The PDK used here is IHP SG13G2 with a modified .lib file: the timing, capacitance and power values were changed, while the .lef, .gds and wire RC files are unchanged. All results below are for the modified .lib, and differ from what the original PDK gives.

--- src/rtl/arbitro_mux_3in.sv ---
// rtl/arbitro_mux_3in.sv - three-requester round-robin bus arbiter with burst limit and registered mux select
module arbitro_mux_3in #(
  parameter int MAX_RAFAGA = 4,
  parameter int ANCHO_CNT  = 4
) (
  input  logic                 clk,
  input  logic                 reset,
  input  logic [2:0]           Req,
  output logic [2:0]           Grant,
  output logic [1:0]           Sel,
  output logic                 Valido,
  output logic [ANCHO_CNT-1:0] Cuenta
);

  localparam logic [0:0] LIBRE    = 1'b0;
  localparam logic [0:0] OTORGADO = 1'b1;

  localparam logic [ANCHO_CNT-1:0] MAX_CNT = ANCHO_CNT'(MAX_RAFAGA);
  localparam logic [ANCHO_CNT-1:0] UNO     = ANCHO_CNT'(1);

  logic [0:0]           state_q, state_d;
  logic [2:0]           grant_q, grant_d;
  logic [1:0]           sel_q, sel_d;
  logic                 valido_q, valido_d;
  logic [ANCHO_CNT-1:0] cuenta_q, cuenta_d;
  logic [1:0]           ultimo_q, ultimo_d;

  logic [1:0] ord [3];
  logic [1:0] win;
  logic       win_ok;
  logic       owner_req;
  logic       rafaga_fin;

  // Priority list starts after the last owner; the last owner itself comes last,
  // so a lone requester is re-granted when its burst expires.
  always_comb begin
    ord[0] = 2'd0;
    ord[1] = 2'd1;
    ord[2] = 2'd2;
    case (ultimo_q)
      2'd0: begin ord[0] = 2'd1; ord[1] = 2'd2; ord[2] = 2'd0; end
      2'd1: begin ord[0] = 2'd2; ord[1] = 2'd0; ord[2] = 2'd1; end
      default: begin ord[0] = 2'd0; ord[1] = 2'd1; ord[2] = 2'd2; end
    endcase
    win    = ultimo_q;
    win_ok = 1'b0;
    for (int k = 2; k >= 0; k--) begin
      if (Req[ord[k]]) begin
        win    = ord[k];
        win_ok = 1'b1;
      end
    end
  end

  assign owner_req  = Req[ultimo_q];
  assign rafaga_fin = (cuenta_q >= MAX_CNT);

  always_comb begin
    state_d  = state_q;
    grant_d  = grant_q;
    sel_d    = sel_q;
    cuenta_d = cuenta_q;
    ultimo_d = ultimo_q;
    if (state_q == OTORGADO && owner_req && !rafaga_fin) begin
      cuenta_d = cuenta_q + UNO;
    end else if (win_ok) begin
      state_d  = OTORGADO;
      grant_d  = 3'b001 << win;
      sel_d    = win;
      ultimo_d = win;
      cuenta_d = UNO;
    end else begin
      state_d  = LIBRE;
      grant_d  = 3'b000;
      cuenta_d = '0;
    end
    valido_d = |grant_d;
  end

  always_ff @(posedge clk) begin
    if (reset) begin
      state_q  <= LIBRE;
      grant_q  <= 3'b000;
      sel_q    <= 2'b00;
      valido_q <= 1'b0;
      cuenta_q <= '0;
      ultimo_q <= 2'd2;
    end else begin
      state_q  <= state_d;
      grant_q  <= grant_d;
      sel_q    <= sel_d;
      valido_q <= valido_d;
      cuenta_q <= cuenta_d;
      ultimo_q <= ultimo_d;
    end
  end

  assign Grant  = grant_q;
  assign Sel    = sel_q;
  assign Valido = valido_q;
  assign Cuenta = cuenta_q;

endmodule

--- config.mk ---
export PLATFORM = ihp-sg13g2
export DESIGN_NAME = arbitro_mux_3in
export DESIGN_NICKNAME = d
export VERILOG_FILES = /design/src/rtl/arbitro_mux_3in.sv
export SDC_FILE = /design/constraint.sdc
export NUM_CORES = 1
export LEC_CHECK = 0
export BUFFER_PORTS_ARGS = -buffer_cell sg13g2_buf_2
export CAP_MARGIN = 20
export CORE_AREA = 30 30 93 96
export CTS_CLUSTER_SIZE = 7
export DETAILED_ROUTE_END_ITERATION = 7
export DIE_AREA = 0 0 123 126
export LIB_FILES = /design/modified/sg13g2_stdcell_typ_1p20V_25C.lib
export PLACE_DENSITY = 0.53
export SYNTH_ARGS = -nofsm -noshare
export SYNTH_HDL_FRONTEND = slang
export SYNTH_SLANG_ARGS = --single-unit
--- constraint.sdc ---
create_clock -name clk -period 0.9 [get_ports clk]
set_clock_uncertainty 0.05 [all_clocks]
set_input_delay 0.18 -clock clk [delete_from_list [all_inputs] [get_ports clk]]
set_output_delay 0.18 -clock clk [all_outputs]
set_load 0.1 [all_outputs]
--- ihp-sg13g2_excerpts/config.mk ---
# Excerpt of ihp-sg13g2/config.mk
# The design's config.mk overrides what is set with ?=.
export DONT_USE_CELLS += \
sg13g2_lgcp_1 \
sg13g2_sighold \
sg13g2_slgcp_1 \
sg13g2_dfrbp_2
export MIN_ROUTING_LAYER    ?= Metal2
export MAX_ROUTING_LAYER    ?= Metal5
--- ihp-sg13g2_excerpts/tech.lef ---
# Excerpt of ihp-sg13g2/lef/sg13g2_tech.lef
LAYER Metal2
  TYPE ROUTING ;
  DIRECTION VERTICAL ;
  PITCH 0.48 ;
  WIDTH 0.20 ;
END Metal2
LAYER Metal3
  TYPE ROUTING ;
  DIRECTION HORIZONTAL ;
  PITCH 0.42 ;
  WIDTH 0.20 ;
END Metal3
LAYER Metal4
  TYPE ROUTING ;
  DIRECTION VERTICAL ;
  PITCH 0.48 ;
  WIDTH 0.20 ;
END Metal4
LAYER Metal5
  TYPE ROUTING ;
  DIRECTION HORIZONTAL ;
  PITCH 0.42 ;
  WIDTH 0.20 ;
END Metal5
# Excerpt of ihp-sg13g2/lef/sg13g2_stdcell.lef
SITE CoreSite
  CLASS CORE ;
  SIZE 0.48 BY 3.78 ;
END CoreSite
--- ihp-sg13g2_excerpts/setRC.tcl ---
# Excerpt of ihp-sg13g2/setRC.tcl
# kohm/um and pF/um, for estimates until the routed wires are extracted.
set_layer_rc -layer Metal2 -resistance 2.53519E-03 -capacitance 1.69121E-04
set_layer_rc -layer Metal3 -resistance 1.54329E-03 -capacitance 1.82832E-04
set_layer_rc -layer Metal4 -resistance 6.31424E-04 -capacitance 1.66454E-04
set_layer_rc -layer Metal5 -resistance 6.84051E-04 -capacitance 8.57431E-05
set_wire_rc -signal -resistance 2.07259E-03 -capacitance 1.73072E-04
set_wire_rc -clock -resistance 2.48603E-03 -capacitance 1.44812E-04
--- ihp-sg13g2_excerpts/modified/cells.lib ---
/* modified .lib: these are not the original PDK's values */
/* Excerpt of the modified library that the flow read. It holds, for a selection of cell families,
   the type with the most instances after synthesis of run 1. It also covers part of the worst setup
   path after synthesis of run 1. Some of that path's arcs have their delay table, with only the
   index points near the path's slews and loads. The other tables are samples, cut to their first
   index points. Other cells, attributes and tables are omitted. */
/* /design/modified/sg13g2_stdcell_typ_1p20V_25C.lib (modified) */
library (sg13g2_stdcell_typ_1p20V_25C) {
  delay_model : table_lookup;
  capacitive_load_unit (1,pf);
  leakage_power_unit : "1pW";
  time_unit : "1ns";
  voltage_unit : "1V";
  input_threshold_pct_fall : 50;
  input_threshold_pct_rise : 50;
  nom_voltage : 1.2;
  output_threshold_pct_fall : 50;
  output_threshold_pct_rise : 50;
  slew_lower_threshold_pct_fall : 20;
  slew_lower_threshold_pct_rise : 20;
  slew_upper_threshold_pct_fall : 80;
  slew_upper_threshold_pct_rise : 80;
  power_lut_template (POWER_7x7ds1) {
    variable_1 : input_transition_time;
    variable_2 : total_output_net_capacitance;
  }
  lu_table_template (TIMING_DELAY_7x7ds1) {
    variable_1 : input_net_transition;
    variable_2 : total_output_net_capacitance;
  }
  power_lut_template (passive_POWER_7x1ds1) {
    variable_1 : input_transition_time;
  }
  cell (sg13g2_a21oi_1) {
    area : 9.072;
    cell_leakage_power : 76.6996;
    pin (Y) {
      direction : "output";
      function : "!((A1*A2)+B1)";
      max_capacitance : 0.3;
      internal_power () {
        related_pin : "B1";
        rise_power (POWER_7x7ds1) {
          index_1 ("0.0186, 0.0966, 0.174");
          index_2 ("0.001, 0.0234, 0.039");
          values ( \
            "0.00194021, 0.00232732, 0.00229161", \
            "0.00188878, 0.00211201, 0.00215356", \
            "0.00202201, 0.00204578, 0.00209726" \
          );
        }
      }
    }
    pin (A1) {
      direction : "input";
      capacitance : 0.00265225;
    }
    pin (A2) {
      direction : "input";
      capacitance : 0.00268355;
    }
    pin (B1) {
      direction : "input";
      capacitance : 0.0025329;
    }
  }
  cell (sg13g2_a21oi_2) {
    area : 14.5152;
    pin (Y) {
      direction : "output";
      function : "!((A1*A2)+B1)";
      max_capacitance : 0.6;
      timing () {
        related_pin : "A2";
        timing_sense : negative_unate;
        timing_type : combinational;
        cell_rise (TIMING_DELAY_7x7ds1) {
          index_1 ("0.0186, 0.0966");
          index_2 ("0.001, 0.0468, 0.078");
          values ( \
            "0.0458959, 0.167151, 0.248448", \
            "0.0706937, 0.19697, 0.278382" \
          );
        }
      }
    }
    pin (A1) {
      direction : "input";
      capacitance : 0.00511548;
    }
    pin (A2) {
      direction : "input";
      capacitance : 0.00535065;
    }
    pin (B1) {
      direction : "input";
      capacitance : 0.0049633;
    }
  }
  cell (sg13g2_and2_1) {
    area : 9.072;
    pin (X) {
      direction : "output";
      function : "(A*B)";
      max_capacitance : 0.3;
      timing () {
        related_pin : "B";
        timing_sense : positive_unate;
        timing_type : combinational;
        cell_fall (TIMING_DELAY_7x7ds1) {
          index_1 ("0.0186, 0.0966");
          index_2 ("0.001, 0.0234");
          values ( \
            "0.0319513, 0.0613418", \
            "0.0506303, 0.0806088" \
          );
        }
      }
    }
    pin (A) {
      direction : "input";
      capacitance : 0.00246628;
    }
    pin (B) {
      direction : "input";
      capacitance : 0.00246004;
    }
  }
  cell (sg13g2_and3_1) {
    area : 12.7008;
    cell_leakage_power : 89.4638;
    pin (X) {
      direction : "output";
      function : "(A*B*C)";
      max_capacitance : 0.3;
    }
    pin (A) {
      direction : "input";
      capacitance : 0.00245965;
    }
    pin (B) {
      direction : "input";
      capacitance : 0.00243898;
    }
    pin (C) {
      direction : "input";
      capacitance : 0.00244681;
    }
  }
  cell (sg13g2_buf_8) {
    area : 23.5872;
    cell_leakage_power : 367.126;
    pin (X) {
      direction : "output";
      function : "A";
      max_capacitance : 2.4;
      timing () {
        related_pin : "A";
        timing_sense : positive_unate;
        timing_type : combinational;
        cell_fall (TIMING_DELAY_7x7ds1) {
          index_1 ("0.0186, 0.0966, 0.174");
          index_2 ("0.001, 0.1872");
          values ( \
            "0.0472806, 0.096438", \
            "0.0751485, 0.125213", \
            "0.0937028, 0.145391" \
          );
        }
      }
    }
    pin (A) {
      direction : "input";
      capacitance : 0.00633868;
    }
  }
  cell (sg13g2_dfrbpq_1) {
    area : 48.9888;
    cell_leakage_power : 214.417;
    pin (Q) {
      direction : "output";
      function : "IQ";
      max_capacitance : 0.3;
      timing () {
        related_pin : "CLK";
        timing_sense : non_unate;
        timing_type : rising_edge;
        cell_rise (TIMING_DELAY_7x7ds1) {
          index_1 ("0.0186, 0.0966");
          index_2 ("0.108, 0.18");
          values ( \
            "0.246393, 0.353949", \
            "0.266904, 0.374528" \
          );
        }
      }
    }
    pin (CLK) {
      direction : "input";
      capacitance : 0.00213265;
      internal_power () {
        rise_power (passive_POWER_7x1ds1) {
          index_1 ("0.0186, 0.0966, 0.174");
          values ( \
            "0.0109363, 0.0105539, 0.01058" \
          );
        }
      }
    }
    pin (D) {
      direction : "input";
      capacitance : 0.00109311;
    }
    pin (RESET_B) {
      direction : "input";
      capacitance : 0.00391673;
    }
    ff (IQ,IQN) {
      clear : "RESET_B'";
      clocked_on : "CLK";
      next_state : "D";
    }
  }
  cell (sg13g2_inv_1) {
    area : 5.4432;
    cell_leakage_power : 39.062;
    pin (Y) {
      direction : "output";
      function : "!(A)";
      max_capacitance : 0.3;
      timing () {
        related_pin : "A";
        timing_sense : negative_unate;
        timing_type : combinational;
        cell_rise (TIMING_DELAY_7x7ds1) {
          index_1 ("0.0186, 0.0966");
          index_2 ("0.001, 0.0234");
          values ( \
            "0.0102824, 0.0424484", \
            "0.0199167, 0.0636895" \
          );
        }
      }
    }
    pin (A) {
      direction : "input";
      capacitance : 0.00266673;
    }
  }
  cell (sg13g2_mux2_1) {
    area : 18.144;
    cell_leakage_power : 103.462;
    pin (X) {
      direction : "output";
      function : "(!S*A0)+(S*A1)";
      max_capacitance : 0.3;
      timing () {
        related_pin : "A0";
        timing_sense : positive_unate;
        timing_type : combinational;
        cell_rise (TIMING_DELAY_7x7ds1) {
          index_1 ("0.0186, 0.0966");
          index_2 ("0.001, 0.0234, 0.039");
          values ( \
            "0.0412141, 0.0780547, 0.101211", \
            "0.0597405, 0.0967547, 0.119962" \
          );
        }
      }
    }
    pin (A0) {
      direction : "input";
      capacitance : 0.00255811;
    }
    pin (A1) {
      direction : "input";
      capacitance : 0.00265384;
    }
    pin (S) {
      direction : "input";
      capacitance : 0.00464629;
    }
  }
  cell (sg13g2_nand2_1) {
    area : 7.2576;
    cell_leakage_power : 49.5598;
    pin (Y) {
      direction : "output";
      function : "!(A*B)";
      max_capacitance : 0.3;
      timing () {
        related_pin : "A";
        timing_sense : negative_unate;
        timing_type : combinational;
        cell_rise (TIMING_DELAY_7x7ds1) {
          index_1 ("0.0186, 0.0966");
          index_2 ("0.001, 0.0234");
          values ( \
            "0.0172657, 0.0660138", \
            "0.0332163, 0.0984299" \
          );
        }
      }
    }
    pin (A) {
      direction : "input";
      capacitance : 0.00204901;
    }
    pin (B) {
      direction : "input";
      capacitance : 0.00211447;
    }
  }
  cell (sg13g2_nor2_2) {
    area : 10.8864;
    pin (Y) {
      direction : "output";
      function : "!(A+B)";
      max_capacitance : 0.3;
      timing () {
        related_pin : "A";
        timing_sense : negative_unate;
        timing_type : combinational;
        cell_fall (TIMING_DELAY_7x7ds1) {
          index_1 ("0.0966, 0.174, 0.3294");
          index_2 ("0.001, 0.0234, 0.039");
          values ( \
            "0.0405786, 0.0763318, 0.0943627", \
            "0.0523638, 0.099424, 0.122079", \
            "0.0681801, 0.133247, 0.163291" \
          );
        }
      }
    }
    pin (A) {
      direction : "input";
      capacitance : 0.00412036;
    }
    pin (B) {
      direction : "input";
      capacitance : 0.00397907;
    }
  }
  cell (sg13g2_nor3_1) {
    area : 9.072;
    cell_leakage_power : 38.0336;
    pin (Y) {
      direction : "output";
      function : "!(A+B+C)";
      max_capacitance : 0.3;
    }
    pin (A) {
      direction : "input";
      capacitance : 0.0021378;
    }
    pin (B) {
      direction : "input";
      capacitance : 0.0021458;
    }
    pin (C) {
      direction : "input";
      capacitance : 0.00205812;
    }
  }
  cell (sg13g2_o21ai_1) {
    area : 9.072;
    cell_leakage_power : 63.32;
    pin (Y) {
      direction : "output";
      function : "!((A1+A2)*B1)";
      max_capacitance : 0.3;
      timing () {
        related_pin : "A1";
        timing_sense : negative_unate;
        timing_type : combinational;
        cell_rise (TIMING_DELAY_7x7ds1) {
          index_1 ("0.0186, 0.0966");
          index_2 ("0.001, 0.0234, 0.039");
          values ( \
            "0.0380997, 0.127467, 0.188661", \
            "0.0543485, 0.145938, 0.207293" \
          );
        }
      }
      internal_power () {
        related_pin : "B1";
        rise_power (POWER_7x7ds1) {
          index_1 ("0.0186, 0.0966");
          index_2 ("0.001, 0.0234, 0.039");
          values ( \
            "0.00100116, 0.00130476, 0.00130026", \
            "0.000910496, 0.00116523, 0.00118827" \
          );
        }
      }
    }
    pin (A1) {
      direction : "input";
      capacitance : 0.00236009;
    }
    pin (A2) {
      direction : "input";
      capacitance : 0.00233842;
    }
    pin (B1) {
      direction : "input";
      capacitance : 0.00224674;
    }
  }
  cell (sg13g2_or2_2) {
    area : 10.8864;
    cell_leakage_power : 70.61;
    pin (X) {
      direction : "output";
      function : "(A+B)";
      max_capacitance : 0.6;
      timing () {
        related_pin : "A";
        timing_sense : positive_unate;
        timing_type : combinational;
        cell_fall (TIMING_DELAY_7x7ds1) {
          index_1 ("0.0186, 0.0966");
          index_2 ("0.001, 0.0468, 0.078");
          values ( \
            "0.0904268, 0.149263, 0.177456", \
            "0.113419, 0.172647, 0.201094" \
          );
        }
      }
    }
    pin (A) {
      direction : "input";
      capacitance : 0.00198943;
    }
    pin (B) {
      direction : "input";
      capacitance : 0.00184974;
    }
  }
  cell (sg13g2_tiehi) {
    area : 7.2576;
    cell_leakage_power : 23.2264;
    pin (L_HI) {
      direction : "output";
      function : "1";
    }
  }
  cell (sg13g2_xnor2_1) {
    area : 14.5152;
    cell_leakage_power : 89.5928;
    pin (Y) {
      direction : "output";
      function : "!(A^B)";
      max_capacitance : 0.3;
      timing () {
        related_pin : "A";
        timing_sense : non_unate;
        timing_type : combinational;
        cell_rise (TIMING_DELAY_7x7ds1) {
          index_1 ("0.0186, 0.0966, 0.174");
          index_2 ("0.001, 0.0234");
          values ( \
            "0.0429729, 0.147268", \
            "0.0647309, 0.172681", \
            "0.0782473, 0.19463" \
          );
        }
      }
    }
    pin (A) {
      direction : "input";
      capacitance : 0.00477852;
    }
    pin (B) {
      direction : "input";
      capacitance : 0.00432506;
    }
  }
}
# results with the modified .lib
### Use of the excerpt's cells after synthesis of run 1

Cells by type:

| library cell | number | area (µm²) |
|---|---|---|
| dfrbpq_1 | 12 | 587.9 |
| a21oi_1 | 11 | 99.8 |
| o21ai_1 | 9 | 81.6 |
| nand2_1 | 8 | 58.1 |
| inv_1 | 4 | 21.8 |
| buf_8 | 3 | 70.8 |
| nor3_1 | 3 | 27.2 |
| a21oi_2 | 2 | 29.0 |
| and3_1 | 2 | 25.4 |
| mux2_1 | 1 | 18.1 |
| xnor2_1 | 1 | 14.5 |
| nor2_2 | 1 | 10.9 |
| or2_2 | 1 | 10.9 |
| and2_1 | 1 | 9.1 |
| tiehi | 1 | 7.3 |
| other types (13) | 26 | 272.2 |
| all cells | 86 | 1344.5 |

### Slew, load and delay along the worst setup path after synthesis of run 1

No wires, ideal clock.

| start of the path | value |
|---|---|
| path kind | reg-to-reg |
| clock arrival at the launching flip-flop | 0.0000 ns |

Arcs:

| library cell | timing arc | edges | input transition (ns) | fanout | load (pF) | cell delay (ns) |
|---|---|---|---|---|---|---|
| dfrbpq_1 | CLK->Q | rise->rise | 0.0000 | 3 | 0.1090 | 0.2430 |
| nor2_2 | A->Y | rise->fall | 0.2411 | 5 | 0.0122 | 0.0866 |
| and2_1 | B->X | fall->fall | 0.0588 | 1 | 0.0062 | 0.0485 |
| buf_8 | A->X | fall->fall | 0.0164 | 7 | 0.0164 | 0.0505 |
| and3_1 | A->X | fall->fall | 0.0163 | 1 | 0.0062 | 0.0378 |
| buf_8 | A->X | fall->fall | 0.0166 | 9 | 0.0225 | 0.0522 |
| or2_2 | A->X | fall->fall | 0.0180 | 1 | 0.0053 | 0.0957 |
| a21oi_2 | A2->Y | fall->rise | 0.0273 | 1 | 0.0011 | 0.0489 |

| end of the path | value |
|---|---|
| arrival time | 0.6633 ns |
| required time | 0.7848 ns |
| slack | 0.1214 ns |

# results with the modified .lib
==> summary.json, run 1 <==
{
  "result_of_the_run": "complete, no violations",
  "remaining_drc_errors": 0,
  "r2r_cells": 7,
  "cts-buffers-inserted": 3,
  "post_cts_resize_count": 0,
  "final_antenna_net_count": 0,
  "cts_htree_levels": 1,
  "dpl_worst_slack_ns": 0.1703,
  "drt_wl_cell_um": 21.63,
  "totalNegativeSetupSlack_ns": 0,
  "design.die.area_mm2": 0.01550,
  "grt.overflow.total": 0,
  "post_route_cells_drive_above_1_share_pct": 19.47,
  "grt_busiest_layer": "Metal2",
  "slowest_stage": "dfrbpq_1",
  "placementRows": 17,
  "r2r_setup_slack_ns": 0.19,
  "power_density_mw_per_mm2": 734.7,
  "routed-wl-metal4_um": 21,
  "worst_ir_drop_vdd_v": 0.003909,
  "tritoncts": "done",
  "synth_area_mm2": 0.001344,
  "worst_setup_path_startpoint": "ultimo_q[1]",
  "postCtsHoldBufs": 0,
  "grt_first_pass_wirelength_mm": 4.017,
  "detailroute.via_count": 634,
  "min_period_ns": 0.7089,
  "cts_post_setup_buffers_inserted": 0,
  "grt_pass1_vias": 648,
  "nWellTaps": 0,
  "cellLeakagePower_nw": 64.91,
  "crit_chain": "buf_2, nand2b_1, nand2_1, and3_1, buf_1, nand2_1, a21oi_1",
  "drt_wl_total_mm": 2.444,
  "antenna_cells": 0,
  "start_util_pct": 33.53,
  "synthesis.instances": 86,
  "worstSkewPairLatency_ns": 0.11,
  "grt_start_max_net_pins": 9,
  "area.growth.synth_to_final_pct": 11.74,
  "buffer_ports.inserted": 14,
  "finalSetupViolations": 0,
  "final_min_period_over_clock_period_pct": 78.77,
  "layout_commonest_cell": "buf_2",
  "worst_path_largest_cell_delay_ns": 0.12,
  "final_cell_count_no_fill": 113,
  "critical_path_peak_fanout": 7,
  "worstSetupEndpointType": "flop",
  "fp.coreArea_mm2": 0.004010,
  "required_time_of_the_critical_path_ns": 0.90,
  "finalMaxSlewViolations": 0,
  "boundaryPins": 15,
  "yosysUniqueCellTypes": 28,
  "final_nets": 120,
  "ys.warnings.count": 1,
  "cts_max_path_buffers": 2,
  "path_delay_family": "simple AND/OR/NAND/NOR gates",
  "globalRoutemetal2Util_pct": 6.005,
  "routedLengthmetal2_mm": 1.385,
  "die_h_um": 126,
  "finalHoldViolCount": 0,
  "synth_sequential_area_ratio_pct": 43.72,
  "drt-pass1-iter-count": 2,
  "critical_path_arrival_ns": 0.71,
  "gpl.final_weighted_congestion": 0.4794,
  "fmax_ghz": 1.411,
  "groute.layer.metal4.usage_pct": 0,
  "place_hpwl_mm": 2.032,
  "crit_cells": 7,
  "timing.max_cap.violations": 0,
  "first_iter_violations": 53,
  "syn_area_cell_um2": 15.63,
  "routed_length_on_metal3_mm": 1.037,
  "worst_slew_margin_rel_pct": 93.47,
  "path_class": "flop to flop",
  "path_buf_inv": 2,
  "dpl.cell_count": 110,
  "synth-seq-cells": 12,
  "worst_path_most_repeated_cell": "nand2_1",
  "final_critical_path_setup_slack_ns": 0.1911,
  "worst_pin_slew_ns": 0.1636,
  "r2r_start": "ultimo_q[1]",
  "drv_fanout": 0,
  "final_cell_mix": "18 x buf_2, 12 x dfrbpq_1, 12 x tiehi",
  "clk_root_buffer_cell": "buf_2",
  "class_of_the_tightest_hold_or_removal_check": "primary input to flop",
  "startpoint_types": "flop",
  "hold_depth": 2,
  "dieWidth_um": 123,
  "gr-usage-metal3_pct": 3.670,
  "detail_route.vias_per_cell": 5.611,
  "numClockSinks": 12,
  "unrepaired_setup_endpoints_after_global_routing": "no",
  "fin_worst_hold_slack_ns": 0.1212,
  "timing.hold.worst.start": "reset",
  "antenna_found_initial": 0,
  "cts.reportedPaths.clkPinSlew_ns": 0.04,
  "track_usage_pct": 2.345
}
-- state kept, by name, summed over array words and instances (netlist names) --
register  flops
Cuenta        4
Grant         3
Sel           2
Valido        1
state_q       1
ultimo_q      1
-- synthesized netlist by cell type --
library cell  count  area (um2)
a21o_1            2       25.40
a21oi_1          11       99.79
a21oi_2           2       29.03
a221oi_1          2       29.03
and2_1            1       9.072
and3_1            2       25.40
buf_1             2       14.52
buf_4             3       43.55
buf_8             3       70.76
dfrbpq_1         12       587.9
inv_1             4       21.77
mux2_1            1       18.14
nand2_1           8       58.06
nand2b_1          4       36.29
nand3_1           2       18.14
nand3b_1          1       12.70
nand4_1           2       21.77
nor2_1            3       21.77
nor2_2            1       10.89
nor2b_1           2       18.14
nor3_1            3       27.22
o21ai_1           9       81.65
or2_1             1       9.072
or2_2             1       10.89
tiehi             1       7.258
tielo             1       7.258
xnor2_1           1       14.52
xor2_1            1       14.52
-- power by group --
group          internal (mW)  switching [mW]
clock                 0.0538          0.0855
sequential             0.744          0.0132
combinational         0.0510           0.157
total                  0.848           0.255
-- cells by family (layout without fill, tap and decap cells) --
| logic type | Yosys count | count (layout) | synth area share [%] |
|---|---|---|---|
| and+or+nand+nor | 31 | 31 | 20.78 |
| DFF | 12 | 12 | 43.72 |
| buffers and inverters | 12 | 28 | 11.20 |
| AOI/OAI and AO/OA | 26 | 26 | 19.70 |
| muxes | 1 | 1 | 1.350 |
| xor gates and xnor gates | 2 | 2 | 2.159 |
| other | 2 | 13 | 1.080 |
-- path summary, 6_finish.rpt --
kind / end
worst max register to register: Grant[2]
worst min-delay path: state_q
worst max-delay path: Grant[2]
worst min register to register: Sel[1]
-- per-stage QoR --
stage               power (mW)  area, um2  utilization, %
global placement        0.9728       1475           36.79
CTS                      1.113       1502           37.47
global route             1.152       1502           37.47
floorplan               0.9391       1424               -
finish                   1.104       1502           37.47
detailed placement      0.9725       1475           36.79
-- cell type report --
type	instances	area (um2)
Fill cell	281	2508
Multi-Input combinational cell	60	591.5
Sequential cell	12	587.9
Timing Repair Buffer	21	179.6
Tie cell	13	94.35
Clock buffer	3	27.22
Inverter	4	21.77
-- layer usage --
layer   vias up  share of wire [%]
Metal5        -                  0
Metal4        0               0.86
Metal3        4                 42
Metal2      288                 57
Metal1      342                  -
No activity file was read; power rests on OpenSTA's default activity.
==> run 2: changes to the inputs <==
- ABC_AREA: default -> 1
- PLACE_DENSITY: 0.53 -> 0.49
- clock period: 0.9 -> 0.8 ns (I/O delays scaled with it)
# results with the modified .lib
==> summary.json, run 2 <==
{
  "result_of_the_run": {"value": "complete, no violations", "change": "unchanged"},
  "synth_area": {"value": 0.001221, "unit": "mm2", "change": "was 0.001344 mm2"},
  "drv_fanout": {"value": 0, "change": "unchanged"},
  "worstSkewPairLatency": {"value": 0.12, "unit": "ns", "change": "was 0.11 ns"},
  "boundaryPins": {"value": 15, "change": "unchanged"},
  "synth.cells.most_frequent": {"value": "19 x nand2_1, 16 x inv_1, 12 x dfrbpq_1", "change": "was 12 x dfrbpq_1, 11 x a21oi_1, 9 x o21ai_1"},
  "power_switching_share": {"value": 38.38, "unit": "%", "change": "was 23.12%"},
  "synthFlopType": {"value": "dfrbpq_1", "change": "unchanged"},
  "dpl_worst_slack": {"value": 0.02207, "unit": "ns", "change": "was 0.1703 ns"},
  "final_min_period_over_clock_period": {"value": 88.77, "unit": "%", "change": "was 78.77%"},
  "tritoncts": {"value": "done", "change": "unchanged"},
  "r2r_start": {"value": "ultimo_q[1]", "change": "unchanged"},
  "die_h": {"value": 126, "unit": "um", "change": "unchanged"},
  "fmax": {"value": 1.408, "unit": "GHz", "change": "was 1.411 GHz"},
  "detailroute.via_count": {"value": 543, "change": "was 634"},
  "n_fill_cell": {"value": 285, "change": "was 281"},
  "startpoint_types": {"value": "flop", "change": "unchanged"},
  "grt_start_max_net_pins": {"value": 9, "change": "unchanged"},
  "unrepaired_setup_endpoints_after_global_routing": {"value": "no", "change": "unchanged"},
  "synth-seq-cells": {"value": 12, "change": "unchanged"},
  "drt_wl_cell": {"value": 18.42, "unit": "um", "change": "was 21.63 um"},
  "fp.coreArea": {"value": 0.004010, "unit": "mm2", "change": "unchanged"},
  "slowest_stage": {"value": "dfrbpq_2", "change": "was dfrbpq_1"},
  "first_iter_violations": {"value": 12, "change": "was 53"},
  "final_cell_mix": {"value": "19 x nand2_1, 18 x buf_2, 16 x inv_1", "change": "was 18 x buf_2, 12 x dfrbpq_1, 12 x tiehi"},
  "design_area": {"value": 0.001457, "unit": "mm2", "change": "was 0.001502 mm2"},
  "synth_sequential_area_ratio": {"value": 48.14, "unit": "%", "change": "was 43.72%"},
  "dpl.cell_count": {"value": 113, "change": "was 110"},
  "post_route_cells_drive_above_1_share": {"value": 24.58, "unit": "%", "change": "was 19.47%"},
  "finalHoldViolCount": {"value": 0, "change": "unchanged"},
  "grt.overflow.total": {"value": 0, "change": "unchanged"},
  "power_density": {"value": 1337, "unit": "mW/mm2", "change": "was 734.7 mW/mm2"},
  "comb_power_share": {"value": 38.7, "unit": "%", "change": "was 18.8%"},
  "crit_chain": {"value": "inv_1, nand3_1, o21ai_1, nor2_1, nand3_1, o21ai_1, nand2_2, nand2_2, o21ai_1, nand2_2", "change": "was buf_2, nand2b_1, nand2_1, and3_1, buf_1, nand2_1, a21oi_1"},
  "antenna_found_initial": {"value": 0, "change": "unchanged"},
  "track_usage": {"value": 2.107, "unit": "%", "change": "was 2.345%"},
  "path_buf_inv": {"value": 1, "change": "was 2"},
  "final_antenna_net_count": {"value": 0, "change": "unchanged"},
  "grt_pass1_vias": {"value": 573, "change": "was 648"},
  "total_power": {"value": 1.947, "unit": "mW", "change": "was 1.104 mW"},
  "number_of_flip_flops_under_the_largest_register_name": {"value": 4, "change": "unchanged"},
  "post_dp_cell_area": {"value": 0.001412, "unit": "mm2", "change": "was 0.001475 mm2"},
  "finalMaxSlewViolations": {"value": 0, "change": "unchanged"},
  "syn_area_cell": {"value": 13.88, "unit": "um2", "change": "was 15.63 um2"},
  "gpl.final_weighted_congestion": {"value": 0.4791, "change": "was 0.4794"},
  "antenna_cells": {"value": 0, "change": "unchanged"},
  "totalNegativeSetupSlack": {"value": 0, "unit": "ns", "change": "unchanged"},
  "remaining_drc_errors": {"value": 0, "change": "unchanged"},
  "cts.reportedPaths.clkPinSlew": {"value": 0.05, "unit": "ns", "change": "was 0.04 ns"},
  "yosysUniqueCellTypes": {"value": 21, "change": "was 28"},
  "total_switching_power": {"value": 0.7474, "unit": "mW", "change": "was 0.2552 mW"},
  "finalSetupViolations": {"value": 0, "change": "unchanged"},
  "start_util": {"value": 30.45, "unit": "%", "change": "was 33.53%"},
  "worst_ir_drop_vdd": {"value": 0.009898, "unit": "V", "change": "was 0.003909 V"},
  "class_of_the_tightest_hold_or_removal_check": {"value": "primary input to flop", "change": "unchanged"},
  "cts_htree_levels": {"value": 1, "change": "unchanged"},
  "final_nets": {"value": 125, "change": "was 120"},
  "nWellTaps": {"value": 0, "change": "unchanged"},
  "critical_path_arrival": {"value": 0.72, "unit": "ns", "change": "was 0.71 ns"},
  "worst_pin_slew": {"value": 0.1644, "unit": "ns", "change": "was 0.1636 ns"},
  "place_hpwl": {"value": 1.771, "unit": "mm", "change": "was 2.032 mm"},
  "share_clk_of_total_power": {"value": 8.5, "unit": "%", "change": "was 12.6%"},
  "path_class": {"value": "flop to flop", "change": "unchanged"},
  "clk_root_buffer_cell": {"value": "buf_2", "change": "unchanged"},
  "detail_route.vias_per_cell": {"value": 4.602, "change": "was 5.611"},
  "drt-pass1-iter-count": {"value": 4, "change": "was 2"},
  "cts-buffers-inserted": {"value": 3, "change": "unchanged"},
  "cells_taking_the_most_area_after_synthesis": {"value": "dfrbpq_1 48%, nand2_1 11%, inv_1 7.1%, nand2_2 6.2%, o21ai_1 5.9%", "change": "was dfrbpq_1 44%, a21oi_1 7.4%, o21ai_1 6.1%, buf_8 5.3%, nand2_1 4.3%"},
  "cellLeakagePower": {"value": 66.54, "unit": "nW", "change": "was 64.91 nW"},
  "seq_pwr_share": {"value": 52.8, "unit": "%", "change": "was 68.6%"},
  "final_critical_path_setup_slack": {"value": 0.08987, "unit": "ns", "change": "was 0.1911 ns"},
  "path_delay_family": {"value": "simple AND/OR/NAND/NOR gates", "change": "unchanged"},
  "ys.warnings.count": {"value": 1, "change": "unchanged"},
  "min_period": {"value": 0.7101, "unit": "ns", "change": "was 0.7089 ns"},
  "critical_path_peak_fanout": {"value": 7, "change": "unchanged"},
  "cts_max_path_buffers": {"value": 2, "change": "unchanged"},
  "synth_top_cell_by_area": {"value": "dfrbpq_1", "change": "unchanged"},
  "dieWidth": {"value": 123, "unit": "um", "change": "unchanged"},
  "internal_power": {"value": 1.200, "unit": "mW", "change": "was 0.8485 mW"},
  "required_time_of_the_critical_path": {"value": 0.81, "unit": "ns", "change": "was 0.90 ns"},
  "timing.hold.worst.start": {"value": "reset", "change": "unchanged"},
  "synthesis.instances": {"value": 88, "change": "was 86"},
  "worstSetupEndpointType": {"value": "flop", "change": "unchanged"},
  "placementRows": {"value": 17, "change": "unchanged"},
  "numClockSinks": {"value": 12, "change": "unchanged"},
  "final_cell_count_no_fill": {"value": 118, "change": "was 113"},
  "grt_first_pass_wirelength": {"value": 3.520, "unit": "mm", "change": "was 4.017 mm"},
  "worst_slew_margin_rel": {"value": 93.44, "unit": "%", "change": "was 93.47%"},
  "drt_wl_total": {"value": 2.173, "unit": "mm", "change": "was 2.444 mm"},
  "layout_commonest_cell": {"value": "nand2_1", "change": "was buf_2"},
  "synth_largest_type_area_fraction": {"value": 48.14, "unit": "%", "change": "was 43.72%"},
  "design.die.area": {"value": 0.01550, "unit": "mm2", "change": "unchanged"},
  "area.growth.synth_to_final": {"value": 19.32, "unit": "%", "change": "was 11.74%"},
  "buffer_ports.inserted": {"value": 14, "change": "unchanged"},
  "worst_path_largest_cell_delay": {"value": 0.12, "unit": "ns", "change": "about the same"},
  "timing.max_cap.violations": {"value": 0, "change": "unchanged"},
  "yosysMostFrequentCell": {"value": "nand2_1", "change": "was dfrbpq_1"},
  "worst_setup_path_startpoint": {"value": "ultimo_q[1]", "change": "unchanged"}
}
==> run 2: changes by cell type after synthesis, moves of 3 or more <==
cell / delta
a21oi_1: -8
inv_1: +12
nand2_2: +7
buf_4: -3
nand2_1: +11
==> run 2: cell type report <==
cell class / instances / area [um2] / share of cell area (%)
sequential: 12 / 589.7 / 40.47
multi-input combinational: 55 / 493.5 / 33.87
timing repair buffer: 18 / 157.9 / 10.83
inverter: 17 / 94.35 / 6.476
tie: 13 / 94.35 / 6.476
clock buffer: 3 / 27.22 / 1.868
==> run 2: kinds of logic after synthesis <==
kind of cell | synth area share (%)
and+or+nand+nor | 32.24
other | 1.189
buffers and inverters | 10.25
AOI/OAI and AO/OA | 8.172
DFF | 48.14
==> run 2: worst paths after layout <==
check / endpoint / slack (ns) / cells past startpoint
max: Valido / 0.09 / 10
min: Sel[0] / 0.09 / 2
max reg2reg: Valido / 0.09 / 10
min reg2reg: Cuenta[0] / 0.13 / 3
==> run 2: per-stage QoR <==
| stage | utilization [%] | hold slack (ns) |
|---|---|---|
| finish | 36.33 | 0.09121 |
| global route | 36.33 | 0.08585 |
| CTS | 35.88 | 0.08379 |
| detailed placement | 35.20 | 0.1228 |
| global placement | 35.20 | 0.1208 |
| floorplan | - | 0.1351 |
==> run 2: metal layers <==
metal,up-vias,global-route usage (%),wire length (um)
Metal4,0,0,16
Metal1,325,-,-
Metal3,5,3.467,949
Metal2,213,5.169,1207
Metal5,-,0,0
==> run 2: power by group through the flow <==
| stage | sequential, mW | combinational (mW) | clock, mW |
|---|---|---|---|
| after global routing | 1.04 | 0.832 | 0.203 |
| after detailed placement | 1.04 | 0.751 | 0 |
| after global placement | 1.04 | 0.749 | 0 |
| after floorplan | 1.33 | 0.308 | 0 |
| after CTS | 1.03 | 0.755 | 0.180 |
| final | 1.03 | 0.754 | 0.166 |
==> run 2: what timing repair did <==
action / 4_1_cts / 5_1_grt
endpoints found under the setup margin: 0 / 3
hold buffers: 0 / 0
setup buffers: 0 / 2
gates resized for setup: 0 / 1
==> run 3: changes to the inputs <==
--- a/config.mk
+++ b/config.mk
@@ -10,8 +10,8 @@
 export CAP_MARGIN = 20
-export CORE_AREA = 30 30 93 96
+export CORE_AREA = 18 18 81 84
 export CTS_CLUSTER_SIZE = 7
 export DETAILED_ROUTE_END_ITERATION = 7
-export DIE_AREA = 0 0 123 126
+export DIE_AREA = 0 0 99 102
 export LIB_FILES = /design/modified/sg13g2_stdcell_typ_1p20V_25C.lib
-export PLACE_DENSITY = 0.49
+export PLACE_DENSITY = 0.58
 export SYNTH_ARGS = -nofsm -noshare
--- a/constraint.sdc
+++ b/constraint.sdc
@@ -4,2 +4,2 @@
 set_output_delay 0.16 -clock clk [all_outputs]
-set_load 0.1 [all_outputs]
+set_load 0.02 [all_outputs]
# results with the modified .lib
==> summary.json, run 3 (synthesis gave the netlist of run 2 again) <==
{
  "cts-buffers-inserted": {"value": 3, "change": "unchanged"},
  "design_area": {"value": 0.001468, "unit": "mm2", "change": "was 0.001457 mm2"},
  "hold_depth": {"value": 2, "change": "unchanged"},
  "result_of_the_run": {"value": "complete, no violations", "change": "unchanged"},
  "nWellTaps": {"value": 0, "change": "unchanged"},
  "power_density": {"value": 1125, "unit": "mW/mm2", "change": "was 1337 mW/mm2"},
  "tritoncts": {"value": "done", "change": "unchanged"},
  "class_of_the_tightest_hold_or_removal_check": {"value": "primary input to flop", "change": "unchanged"},
  "finalMaxSlewViolations": {"value": 0, "change": "unchanged"},
  "drt-pass1-iter-count": {"value": 3, "change": "was 4"},
  "remaining_drc_errors": {"value": 0, "change": "unchanged"},
  "place_hpwl": {"value": 1.599, "unit": "mm", "change": "was 1.771 mm"},
  "required_time_of_the_critical_path": {"value": 0.80, "unit": "ns", "change": "was 0.81 ns"},
  "worst_ir_drop_vdd": {"value": 0.006952, "unit": "V", "change": "was 0.009898 V"},
  "detailroute.via_count": {"value": 555, "change": "was 543"},
  "path_class": {"value": "flop to flop", "change": "unchanged"},
  "buffer_ports.inserted": {"value": 14, "change": "unchanged"},
  "grt.overflow.total": {"value": 0, "change": "unchanged"},
  "startpoint_types": {"value": "flop", "change": "unchanged"},
  "crit_chain": {"value": "inv_1, nand3_1, o21ai_1, nor2_2, nand3_1, nand2_2, inv_2, nand2_2, o21ai_1, o21ai_1, nand2_2", "change": "was inv_1, nand3_1, o21ai_1, nor2_1, nand3_1, o21ai_1, nand2_2, nand2_2, o21ai_1, nand2_2"},
  "cts_max_path_buffers": {"value": 2, "change": "unchanged"},
  "antenna_cells": {"value": 0, "change": "unchanged"},
  "dpl.cell_count": {"value": 113, "change": "unchanged"},
  "fmax": {"value": 1.417, "unit": "GHz", "change": "was 1.408 GHz"},
  "worst_slew_margin_rel": {"value": 96.29, "unit": "%", "change": "was 93.44%"},
  "critical_path_arrival": {"value": 0.71, "unit": "ns", "change": "was 0.72 ns"},
  "r2r_start": {"value": "ultimo_q[1]", "change": "unchanged"},
  "post_dp_cell_area": {"value": 0.001412, "unit": "mm2", "change": "unchanged"},
  "path_delay_family": {"value": "simple AND/OR/NAND/NOR gates", "change": "unchanged"},
  "cellLeakagePower": {"value": 66.35, "unit": "nW", "change": "was 66.54 nW"},
  "slowest_stage": {"value": "dfrbpq_2", "change": "unchanged"},
  "boundaryPins": {"value": 15, "change": "unchanged"},
  "fp.coreArea": {"value": 0.004010, "unit": "mm2", "change": "unchanged"},
  "cts.reportedPaths.clkPinSlew": {"value": 0.05, "unit": "ns", "change": "about the same"},
  "final_min_period_over_clock_period": {"value": 88.20, "unit": "%", "change": "was 88.77%"},
  "die_h": {"value": 102, "unit": "um", "change": "was 126 um"},
  "antenna_found_initial": {"value": 0, "change": "unchanged"},
  "final_cell_mix": {"value": "18 x nand2_1, 17 x buf_2, 16 x inv_1", "change": "was 19 x nand2_1, 18 x buf_2, 16 x inv_1"},
  "track_usage": {"value": 2.972, "unit": "%", "change": "was 2.107%"},
  "grt_start_max_net_pins": {"value": 9, "change": "unchanged"},
  "r2r_setup_slack": {"value": 0.09, "unit": "ns", "change": "about the same"},
  "worst_path_largest_cell_delay": {"value": 0.12, "unit": "ns", "change": "about the same"},
  "finalSetupViolations": {"value": 0, "change": "unchanged"},
  "area.growth.synth_to_final": {"value": 20.21, "unit": "%", "change": "was 19.32%"},
  "drt_wl_total": {"value": 1.989, "unit": "mm", "change": "was 2.173 mm"},
  "final_antenna_net_count": {"value": 0, "change": "unchanged"},
  "cts_htree_levels": {"value": 1, "change": "unchanged"},
  "detail_route.vias_per_cell": {"value": 4.703, "change": "was 4.602"},
  "start_util": {"value": 30.45, "unit": "%", "change": "unchanged"},
  "timing.hold.worst_endpoint": {"value": "Sel[0]", "change": "unchanged"},
  "dieWidth": {"value": 99, "unit": "um", "change": "was 123 um"},
  "placementRows": {"value": 17, "change": "unchanged"},
  "r2r_cells": {"value": 11, "change": "was 10"},
  "worstSkewPairLatency": {"value": 0.11, "unit": "ns", "change": "was 0.12 ns"},
  "crit-reg2reg-capture": {"value": "Valido", "change": "unchanged"},
  "layout_commonest_cell": {"value": "nand2_1", "change": "unchanged"},
  "post_route_cells_drive_above_1_share": {"value": 26.27, "unit": "%", "change": "was 24.58%"},
  "final_nets": {"value": 125, "change": "unchanged"},
  "finalHoldViolCount": {"value": 0, "change": "unchanged"},
  "number_of_flip_flops_under_the_largest_register_name": {"value": 4, "change": "unchanged"},
  "first_iter_violations": {"value": 32, "change": "was 12"},
  "grt_first_pass_wirelength": {"value": 3.333, "unit": "mm", "change": "was 3.520 mm"},
  "final_cell_count_no_fill": {"value": 118, "change": "unchanged"},
  "worst_pin_slew": {"value": 0.09301, "unit": "ns", "change": "was 0.1644 ns"},
  "design.die.area": {"value": 0.01010, "unit": "mm2", "change": "was 0.01550 mm2"},
  "min_period": {"value": 0.7056, "unit": "ns", "change": "was 0.7101 ns"},
  "drv_fanout": {"value": 0, "change": "unchanged"},
  "clk_root_buffer_cell": {"value": "buf_2", "change": "unchanged"},
  "dpl_worst_slack": {"value": 0.03610, "unit": "ns", "change": "was 0.02207 ns"},
  "timing.max_cap.violations": {"value": 0, "change": "unchanged"},
  "numClockSinks": {"value": 12, "change": "unchanged"},
  "timing.hold.worst.start": {"value": "reset", "change": "unchanged"},
  "final_critical_path_setup_slack": {"value": 0.09442, "unit": "ns", "change": "was 0.08987 ns"},
  "grt_pass1_vias": {"value": 570, "change": "was 573"},
  "gpl.final_weighted_congestion": {"value": 0.4733, "change": "was 0.4791"},
  "worstSetupEndpointType": {"value": "flop", "change": "unchanged"},
  "drt_wl_cell": {"value": 16.86, "unit": "um", "change": "was 18.42 um"},
  "path_buf_inv": {"value": 2, "change": "was 1"},
  "critical_path_peak_fanout": {"value": 7, "change": "unchanged"}
}
==> run 3: cell types whose count changed in the layout (fill, tap and decap cells not counted) <==
| cell | previous run | this run |
|---|---|---|
| nor2_1 | 3 | 2 |
| buf_2 | 18 | 17 |
| a21oi_1 | 3 | 2 |
| nand2_1 | 19 | 18 |
| buf_1 | 3 | 4 |
| a21oi_2 | 0 | 1 |
| nand2_2 | 7 | 8 |
| nor2_2 | 1 | 2 |
==> run 3: worst max path at each step <==
stage	slack, ns	startpoint	depth (start not counted)	end
2_1_floorplan	0.17	Req[2]	10	Valido
3_3_place_gp	0.06	Req[1]	9	Sel[1]
3_5_place_dp	0.04	Req[1]	10	Valido
4_1_cts	0.07	ultimo_q[1]	11	Valido
5_1_grt	-0.002	ultimo_q[1]	12	Valido
6_report	0.09	ultimo_q[1]	11	Valido
==> run 3: layer usage <==
layer   GRT usage [%]  wire [um]  share of wire [%]
Metal5              0          0                  0
Metal4              0         12               0.60
Metal3          4.348        821                 41
Metal2          7.898       1155                 58
==> run 3: report_power, final <==
group,switching (mW),internal [mW]
combinational,0.300,0.160
clock,0.102,0.0607
sequential,0.0503,0.978
total,0.453,1.20
==> run 3: through the flow <==
| stage | setup TNS [ns] | total power [mW] | util [%] | hold WS, ns |
|---|---|---|---|---|
| final | 0 | 1.651 | 36.61 | 0.09582 |
| after global routing | -0.001774 | 1.786 | 36.61 | 0.08809 |
| after CTS | 0 | 1.645 | 35.88 | 0.09084 |
| after detailed placement | 0 | 1.480 | 35.20 | 0.1217 |
| after global placement | 0 | 1.467 | 35.20 | 0.1197 |
| after floorplan | 0 | 1.341 | - | 0.1351 |
==> run 3: repair_timing <==
item                                    4_1_cts  5_1_grt
endpoints found under the setup margin        0        3
hold endpoints to repair                      0        0
gates resized for setup                       0        4
hold buffers                                  0        0
setup buffers                                 0        2
==> run 3: cell type report <==
| class | count | area [um2] |
|---|---|---|
| fillers | 285 | 2542 |
| flip-flops and latches | 12 | 589.7 |
| multi-input cells | 55 | 506.2 |
| repair buffers | 18 | 156.0 |
| inverters | 17 | 94.35 |
| tie cells | 13 | 94.35 |
| clock buffers | 3 | 27.22 |
